===== src/rtl/rev_mac_pkg.sv =====
// Shared types, default widths and helpers for the MAC accumulator slice.
package rev_mac_pkg;

    localparam int unsigned PROD_W_DEF    = 8;
    localparam int unsigned GARB_W_DEF    = 6;
    localparam int unsigned NUM_TERMS_DEF = 4;
    localparam int unsigned ACC_W_DEF     = 10;

    typedef enum logic [1:0] {
        ST_IDLE  = 2'd0,
        ST_ACCUM = 2'd1,
        ST_DONE  = 2'd2
    } state_t;

    // Bits needed to hold a term count from 0 up to n inclusive.
    function automatic int unsigned count_w(input int unsigned n);
        return $clog2(n + 1);
    endfunction

endpackage


===== src/rtl/rev_acc_adder.sv =====
// ACC_W-bit ripple-carry adder made of reversible full-adder cells.
module rev_acc_adder
    import rev_mac_pkg::*;
#(
    parameter int unsigned ACC_W = ACC_W_DEF
) (
    input  logic [ACC_W-1:0] a,
    input  logic [ACC_W-1:0] b,
    output logic [ACC_W-1:0] sum,
    output logic             cout
);

    logic [ACC_W:0] carry;

    assign carry[0] = 1'b0;
    assign cout     = carry[ACC_W];

    // One cell per bit, carry rippling from LSB to MSB.
    for (genvar i = 0; i < int'(ACC_W); i++) begin : g_bit
        reversible_full_adder u_fa (
            .a    (a[i]),
            .b    (b[i]),
            .cin  (carry[i]),
            .s    (sum[i]),
            .cout (carry[i+1])
        );
    end

endmodule


===== src/rtl/reversible_full_adder.sv =====
// Full adder built from two cascaded Peres gates; the gate pass-through
// outputs are garbage and are not brought out of this cell.
module reversible_full_adder (
    input  logic a,
    input  logic b,
    input  logic cin,
    output logic s,
    output logic cout
);

    logic q1;
    logic r1;

    // First Peres gate with target tied to 0: q1 = a^b, r1 = a&b.
    assign q1 = a ^ b;
    assign r1 = a & b;

    // Second Peres gate on (q1, cin, r1) yields sum and carry.
    assign s    = q1 ^ cin;
    assign cout = (q1 & cin) ^ r1;

endmodule


===== src/rtl/rev_mac_accumulator.sv =====
// Groups up to NUM_TERMS multiplier products into one sum, with a term
// count, an XOR-folded garbage signature and a sticky overflow flag.
module rev_mac_accumulator
    import rev_mac_pkg::*;
#(
    parameter int unsigned PROD_W    = PROD_W_DEF,
    parameter int unsigned GARB_W    = GARB_W_DEF,
    parameter int unsigned NUM_TERMS = NUM_TERMS_DEF,
    parameter int unsigned ACC_W     = ACC_W_DEF
) (
    input  logic                              clk,
    input  logic                              rst_n,
    input  logic                              in_valid,
    output logic                              in_ready,
    input  logic [PROD_W-1:0]                 in_p,
    input  logic [GARB_W-1:0]                 in_g,
    input  logic                              in_last,
    output logic                              out_valid,
    input  logic                              out_ready,
    output logic [ACC_W-1:0]                  out_acc,
    output logic [count_w(NUM_TERMS)-1:0]     out_count,
    output logic [GARB_W-1:0]                 out_gsig,
    output logic                              out_ovf
);

    localparam int unsigned CNT_W = count_w(NUM_TERMS);

    state_t             state;
    state_t             state_nxt;
    logic [ACC_W-1:0]   acc;
    logic [ACC_W-1:0]   sum;
    logic               carry;
    logic [CNT_W-1:0]   count;
    logic [CNT_W-1:0]   count_inc;
    logic [GARB_W-1:0]  gsig;
    logic               ovf;
    logic               accept;
    logic               close;

    // Handshake and group-close decode.
    assign in_ready  = rst_n && (state != ST_DONE);
    assign accept    = in_valid && in_ready;
    assign count_inc = (state == ST_IDLE) ? CNT_W'(1) : count + CNT_W'(1);
    assign close     = accept && (in_last || (count_inc == CNT_W'(NUM_TERMS)));

    rev_acc_adder #(
        .ACC_W (ACC_W)
    ) u_adder (
        .a    (acc),
        .b    (ACC_W'(in_p)),
        .sum  (sum),
        .cout (carry)
    );

    // State register.
    always_ff @(posedge clk) begin
        if (!rst_n) begin
            state <= ST_IDLE;
        end else begin
            state <= state_nxt;
        end
    end

    // Next-state logic.
    always_comb begin
        state_nxt = state;
        case (state)
            ST_IDLE: begin
                if (close) begin
                    state_nxt = ST_DONE;
                end else if (accept) begin
                    state_nxt = ST_ACCUM;
                end
            end
            ST_ACCUM: begin
                if (close) begin
                    state_nxt = ST_DONE;
                end
            end
            ST_DONE: begin
                if (out_ready) begin
                    state_nxt = ST_IDLE;
                end
            end
            default: state_nxt = ST_IDLE;
        endcase
    end

    // Accumulator, count, signature and overflow registers; first beat
    // of a group loads rather than adds.
    always_ff @(posedge clk) begin
        if (!rst_n) begin
            acc       <= '0;
            count     <= '0;
            gsig      <= '0;
            ovf       <= 1'b0;
            out_valid <= 1'b0;
        end else begin
            out_valid <= (state_nxt == ST_DONE);
            if (accept) begin
                count <= count_inc;
                if (state == ST_IDLE) begin
                    acc  <= ACC_W'(in_p);
                    gsig <= in_g;
                    ovf  <= 1'b0;
                end else begin
                    acc  <= sum;
                    gsig <= gsig ^ in_g;
                    ovf  <= ovf | carry;
                end
            end
        end
    end

    assign out_acc   = acc;
    assign out_count = count;
    assign out_gsig  = gsig;
    assign out_ovf   = ovf;

endmodule


===== config.mk =====
export PLATFORM = ihp-sg13g2
export DESIGN_NAME = rev_mac_accumulator
export DESIGN_NICKNAME = d
export VERILOG_FILES = /design/src/rtl/rev_mac_pkg.sv /design/src/rtl/rev_acc_adder.sv /design/src/rtl/reversible_full_adder.sv /design/src/rtl/rev_mac_accumulator.sv
export SDC_FILE = /design/constraint.sdc
export NUM_CORES = 1
export LEC_CHECK = 0
export BUFFER_PORTS_ARGS = -buffer_cell sg13g2_buf_2
export CAP_MARGIN = 30
export CORE_MARGIN = 25
export CORE_UTILIZATION = 25
export CTS_CLUSTER_DIAMETER = 100
export DETAILED_ROUTE_END_ITERATION = 7
export PLACE_DENSITY = 0.51
export REMOVE_ABC_BUFFERS = 1
export SLEW_MARGIN = 20
export SYNTH_ARGS = -nofsm -noshare
export SYNTH_HDL_FRONTEND = slang
export SYNTH_SLANG_ARGS = --single-unit

===== constraint.sdc =====
create_clock -name clk -period 1.2 [get_ports clk]
set_input_delay 0.12 -clock clk [delete_from_list [all_inputs] [get_ports clk]]
set_output_delay 0.12 -clock clk [all_outputs]
set_load 0.01 [all_outputs]

==> results.md, run 1 <==
- Startpoint Class: flop
- Setup Crit Path Kind: reg -> reg
- Hold Path Class: in -> reg
- Pin count of the biggest net entering global routing: 9
- Data required time of the worst path: ~1.3 ns
- Port buffer count: 40
- Initial DRC count: 44
- Post-layout minimum cycle time: 1.16 ns
- Initial antenna violation count: 0
- Yosys top cell area share: between 30% and 40%
- P_sw: about 400 uW
- Unrepaired setup endpoints after global routing: true
- Hold Vio Cnt, Final: 0
- Clock network power share: 19.0%
- Top FF cell, synth: dfrbpq_1
- CTS clock-pin slew for the worst setup and hold paths: 0.05 ns
- Comb power frac: 19.1%
- Row count: 27
- Area of the core: 10700 sq um
- Largest area contributor in the netlist: dfrbpq_1
- Die Y: 156 um
- Vias: 1574
- Top cells by area, synth: dfrbpq_1 39%, o21ai_1 11%, a22oi_1 5.8%, nor2_1 5.5%, buf_1 5.2%
- DP HPWL: 5020 um
- # fillers: 729
- Layout Nets: 312
- Fraction of layout cells with a size suffix above 1: a little under a quarter
- Tap cells: 0
- Vias in the first global route: 1592
- Maximum fanout along the worst path: 3
- CP arrival: 1.23 ns
- Max Slew Vio Count: 0
- Netlist cell types: 25
- Endpoints failing setup: 0
- Min Hold Slack: 0.0993 ns
- Num ports: approximately 40
- Placed Cells: 283
- Seq pwr share: 61.9%
- First-pass GRT wire length: a little under 10000 um
- Gr ovfl total: 0
- Total leakage power: 0.456 uW
- F_max: 0.864 GHz
- Crit. End Element: flop
- DR pass1 iterations: 4
- Max-cap violations: 0
- Hold Startpoint: rst_n
- Synthesized netlist cell count: 209
- Min-Delay Endpoint: state[1]
- Routed WL per cell: 21.1 um
- Max clock buf depth: 2
- YS warnings: 1
- CTS Buf Count: 5
- Chip Width: around 160 um
- PnR Total Power: ~1800 uW
- CTS tree: built
- Max-slew headroom: 90.0%
- Slew at the pin closest to its max-slew limit: 0.252 ns
- FF-to-FF End: out_acc[5]
- Max Clock Skew: 0.00469 ns
- Drt total wl: 6170 um
- FF-to-FF path depth: 8
- All-layer global routing usage: 3.55%
- Outcome: finished, final reports clean
- Clock Tree Root: buf_4
- Mapped Avg Cell Area: 13.3 sq um
- Reg2reg setup slack: roughly 0.042 ns
- Max-fanout violation count: 0
- VDD IR max: 0.00844 V
- Routability congestion estimate from global placement: 0.510
- Area Overhead vs Synth: 29.2%
- Non-filler cells, final: 293
- DRC viols: 0
- Avg Vias per Cell: 5.37
- H-tree Lvls: 2
- Starting density of the core: roughly a quarter
- Switching part of the total: 22.2%
- CTS Sinks: 22
- Reg-to-Reg Start: out_acc[3]
- Internal power: 1360 uW
- Post-Syn Area: ~2800 sq um
- Number of diodes: 0
- Cell Pwr Density: ~490 nW/um^2
- Die area: around 24000 sq um
- TNS Setup: 0 ns
- Final Cycle Share: 96.5%
- Worst-skew pair later-pin latency: 0.19 ns
- Min-Delay Path Depth: 2
- DRT antenna net count: 0
- Seq cells post-synth: 22
- CTS Hold Bufs: 0
- Post-synthesis sequential area ratio: 38.7%
==> area by class of cell <==
| cell class | instances | area (sq um) | area share, % |
|---|---|---|---|
| multi-input cells | 159 | 1570 | 43.7 |
| flip-flops and latches | 22 | 1080 | 30.1 |
| repair buffers | 76 | 660 | 18.4 |
| tie cells | 22 | 160 | 4.44 |
| clock buffers | 5 | 72.6 | 2.02 |
| inverters | 7 | 38.1 | 1.06 |
| clock inverters | 2 | 10.9 | 0.303 |
==> registers in the layout, indices dropped and copies added, names as in the netlist <==
| name | flops |
|---|---|
| out_acc | 10 |
| out_gsig | 6 |
| out_count | 3 |
| state | 2 |
| out_ovf | 1 |
==> cells in the final DEF, fill, tap and decap left out, drive strengths merged <==
cell type and n:
xor2 1, nor3 8, nor4 3, a22oi 15, o21ai 33, or2 4
nand2 15, and3 2, a221oi 2, a21oi 10, or4 2, nand3b 2
dfrbpq 22, buf 81, tiehi 22, mux2 4, inv 9, nor2 21
a21o 3, and2 9, nor2b 11, xnor2 3, nand2b 3, nand3 8
==> through the flow <==
stage	instance area (sq um)	utilization, %	setup slack [ns]
final	3600	33.7	0.0421
after CTS	3540	33.2	0.00789
after floorplan	2790	-	-0.236
after detailed placement	3420	32.0	-0.0827
after global routing	3600	33.7	-0.0557
after global placement	3420	32.0	-0.0240
==> cells in the mapped netlist (all sizes together), types with 2 or more instances <==
cell / n
nor2b: 11
and3: 2
a221oi: 2
nor2: 21
nor4: 3
nand3b: 2
and2: 9
or4: 2
or2: 4
nor3: 8
dfrbpq: 22
nand2: 15
inv: 7
a21o: 3
xnor2: 3
buf: 20
a21oi: 10
nand2b: 3
a22oi: 15
o21ai: 33
nand3: 8
mux2: 4
==> power by group through the flow <==
stage	Combinational [uW]	Sequential (uW)	Clock [uW]
floorplan	165	1100	0
global placement	324	1090	0
detailed placement	324	1090	0
CTS	330	1080	354
global route	377	1090	385
finish	335	1080	332
==> layer usage <==
layer / wire (um) / track usage, %
Metal5: 0 / 0
Metal4: 30 / 0
Metal3: 2950 / 6.35
Metal2: 3190 / 8.00
==> what timing repair did <==
item	CTS	global route
endpoints found under the hold margin	0	0
gates cloned	0	0
resized for setup	7	9
endpoints found under the setup margin	5	19
setup buffers	0	3
pin swaps	2	7
==> logic make-up (layout without fill, tap and decap cells) <==
logic type | after synthesis | in the layout | synth area share (%)
simple gates | 88 | 88 | 27.5
compound gates | 63 | 63 | 22.3
buf+inv | 27 | 90 | 6.58
flops | 22 | 22 | 38.7
xor+xnor | 4 | 4 | 2.09
mux | 4 | 4 | 2.61
other cells | 1 | 22 | 0.261
==> worst max-delay path, stage by stage, from the launching register on <==
cell and delay [ns]:
dfrbpq_2 0.20, a22oi_1 0.11, or2_1 0.12, buf_2 0.09, nand3_1 0.10, a21oi_2 0.11, mux2_1 0.18, o21ai_1 0.08
o21ai_1 0.05
==> how the worst max path moves through the flow <==
| stage | from | to | slack [ns] |
|---|---|---|---|
| 6_report | out_acc[3] | out_acc[5] | 0.04 |
| 5_1_grt | out_acc[1] | out_acc[3] | -0.06 |
| 4_1_cts | out_acc[3] | out_acc[5] | 0.008 |
| 3_5_place_dp | out_acc[1] | out_acc[5] | -0.08 |
| 3_3_place_gp | out_acc[1] | out_acc[9] | -0.02 |
| 2_1_floorplan | state[1] | out_acc[3] | -0.24 |
Note: power is estimated with default switching activity, not from simulation.
==> inputs of run 2 (changes only) <==
- ABC_AREA: default -> 1
- CTS_BUF_LIST: default -> sg13g2_buf_16
- PLACE_DENSITY: 0.51 -> 0.52
==> results.md, run 2 <==
- F_max: 0.745 GHz (-14%)
- Gr ovfl total: 0 (unchanged)
- Die Y: 148 um (-4.9%)
- Initial antenna violation count: 0 (unchanged)
- Initial DRC count: 117 (+170%)
- Routability congestion estimate from global placement: 0.498 (-2.3%)
- Reg2reg setup slack: -0.14 ns (-0.18 ns)
- Worst Setup SP: out_acc[0]
- Top FF cell, synth: dfrbpq_1
- DRC viols: 0 (unchanged)
- Port buffer count: 40 (unchanged)
- Worst Setup EP: out_acc[9]
- Slew at the pin closest to its max-slew limit: 0.194 ns (-0.0577 ns)
- Synthesized netlist cell count: 175 (-16%)
- DP HPWL: 4310 um (-14%)
- Chip Width: 148 um (-4.9%)
- CTS clock-pin slew for the worst setup and hold paths: 0.02 ns (-0.03 ns)
- CP arrival: 1.36 ns (+0.13 ns)
- Hold Path Class: in -> reg
- Pin count of the biggest net entering global routing: 9 (unchanged)
- Most common cell in the netlist: nand2_1
- Final Cycle Share: 112% (+15 points)
- Reg-to-Reg Start: out_acc[0]
- Worst-skew pair later-pin latency: 0.13 ns (-0.06 ns)
- TNS Setup: -0.651 ns (-0.651 ns)
- Unrepaired setup endpoints after global routing: true
- Yosys top cell area share: 45.0% (+6.3 points)
- VDD IR max: 0.00766 V (-9.2%)
- Max Clock Skew: 0.00129 ns (-0.00340 ns)
- Data required time of the worst path: 1.22 ns (-0.05 ns)
- Number of diodes: 0 (unchanged)
- Max-fanout violation count: 0 (unchanged)
- Netlist cell types: 21 (-16%)
- Row count: 25 (-7.4%)
- Total leakage power: 0.366 uW (-20%)
- DR pass1 iterations: 4 (unchanged)
- Maximum fanout along the worst path: 3 (unchanged)
- Vias in the first global route: 1381 (-13%)
- Number of flip-flops in the largest register: 10 (unchanged)
- Max-slew headroom: 92.3% (+2.3 points)
- Setup Crit Path Kind: reg -> reg
- Placed Cells: 258 (-8.8%)
- Hold Vio Cnt, Final: 0 (unchanged)
- Clock Tree Root: buf_16
- Endpoints failing setup: 8 (+8)
- Area Overhead vs Synth: 48.4%
- First-pass GRT wire length: 8760 um (-9.2%)
- CTS tree: built
- Non-filler cells, final: 291 (-0.68%)
- Vias: 1357 (-14%)
- Num ports: 41 (unchanged)
- Crit. End Element: flop
- CTS Buf Count: 5 (unchanged)
- Post-synth top cells: 24 x nand2_1, 22 x dfrbpq_1, 20 x inv_1
- Max Slew Vio Count: 0 (unchanged)
- Min Hold Slack: 0.189 ns (+0.0896 ns)
- Max clock buf depth: 2 (unchanged)
- Cell Pwr Density: 603 nW/um^2 (+24%)
- Fraction of layout cells with a size suffix above 1: 28.2% (+5.3 points)
- FF-to-FF End: out_acc[9]
- Post-layout minimum cycle time: 1.34 ns (+0.185 ns)
- Seq cells post-synth: 22 (unchanged)
- Outcome: finished with violations
- Max-cap violations: 0 (unchanged)
- Routed WL per cell: 19.4 um (-8.0%)
- Starting density of the core: 26.0% (-0.049 points)
- Final worst slack: -0.142 ns (-0.185 ns)
- Post-synthesis sequential area ratio: 45.0% (+6.3 points)
- Area of the core: 9210 sq um (-14%)
- Top cells by area, synth: dfrbpq_1 45%, nand2_1 7.3%, nand2_2 6.4%, nor3_1 6.1%, o21ai_1 5.7%
- Startpoint Class: flop
- H-tree Lvls: 2 (unchanged)
- CTS Hold Bufs: 0 (unchanged)
- YS warnings: 1 (unchanged)
- Most frequent cells in the layout: 53 x buf_1, 47 x buf_2, 22 x tiehi
- FF-to-FF path depth: 17 (+9)
- Min-Delay Path Depth: 3 (+1)
- All-layer global routing usage: 3.71% (+0.17 points)
- PnR Total Power: 2150 uW (+23%)
- Die area: 21900 sq um (-9.6%)
- Largest area contributor in the netlist: dfrbpq_1
- Layout Nets: 310 (-0.64%)
- CTS Sinks: 22 (unchanged)
- Avg Vias per Cell: 4.66 (-13%)
- Mapped Avg Cell Area: 13.7 sq um (+2.8%)
- Drt total wl: 5640 um (-8.7%)
- Worst slack, placed: -0.0982 ns (-0.0154 ns)
- Post-Syn Area: 2400 sq um (-14%)
- Commonest non-fill, non-tap cell in the layout: buf_1
- Failing checks: setup timing
- Tap cells: 0 (unchanged)
- DRT antenna net count: 0 (unchanged)
## run 2: cell count changes after synthesis, sizes merged, moves of 8 or more
cell / delta
nor2: -12
o21ai: -18
nand2: +23
inv: +15
nand3: -8
nor3: +8
nor2b: -8
## run 2: report_power, final
group          switching, uW  internal, uW
Combinational            131           111
Sequential              16.2          1040
Clock                    236           611
Total                    384          1760
## run 2: what timing repair did
| action | in CTS | in global routing |
|---|---|---|
| setup buffers | 33 | 5 |
| endpoints found under the setup margin | 9 | 19 |
| gates resized for setup | 4 | 15 |
| pin swaps | 4 | 12 |
## run 2: through the flow
stage | cell area, sq um | util (%)
after global routing | 3560 | 38.6
after CTS | 3560 | 38.7
after global placement | 3070 | 33.4
final | 3560 | 38.6
after floorplan | 2450 | -
after detailed placement | 3070 | 33.4
## run 2: cell type report
cell class / count / area (sq um)
Fill cell: 625 / 5650
Clock inverter: 2 / 10.9
Tie cell: 22 / 160
Timing Repair Buffer: 101 / 835
Inverter: 22 / 125
Multi-Input combinational cell: 117 / 1120
Clock buffer: 5 / 227
Sequential cell: 22 / 1080
## run 2: critical path, cell delays in order (launching register included)
cell and delay (ns):
dfrbpq_2 0.18, nand2_2 0.04, o21ai_1 0.15, nand2_2 0.09, nand2_2 0.04, nand2_2 0.05
nand2_2 0.04, nand2_2 0.05, nand2_2 0.04, nand2_2 0.05, nand2_2 0.04, nand2_2 0.05
nand2_2 0.04, nand2_2 0.05, nand2_2 0.05, nand4_1 0.12, nand2_1 0.07, nor2_2 0.04
## run 2: metal layers
metal	wire, um	vias to the layer above	share of wire (%)	global-route usage [%]
Metal5	9	-	0.16	0
Metal4	136	2	2.4	0.127
Metal3	2260	32	40	5.15
Metal2	3230	536	57	10.2
Metal1	-	787	-	-
## run 2: cells by family (layout without fill, tap and decap cells)
kind of cell	after synthesis	count (layout)	share of synthesized area, %
AOI/OAI and AO/OA	34	34	13.5
xor gates and xnor gates	7	7	4.24
buffers and inverters	35	130	9.09
DFF	22	22	45.0
other	1	22	0.303
and+or+nand+nor	76	76	27.9
## run 2: worst min-delay path by stage
stage / startpoint / end / slack (ns)
floorplan: in_p[1] / out_acc[1] / 0.23
global placement: out_ovf / out_ovf / 0.29
detailed placement: out_ovf / out_ovf / 0.30
CTS: out_ready / state[1] / 0.19
global route: out_ready / state[1] / 0.19
finish: out_ready / state[1] / 0.19
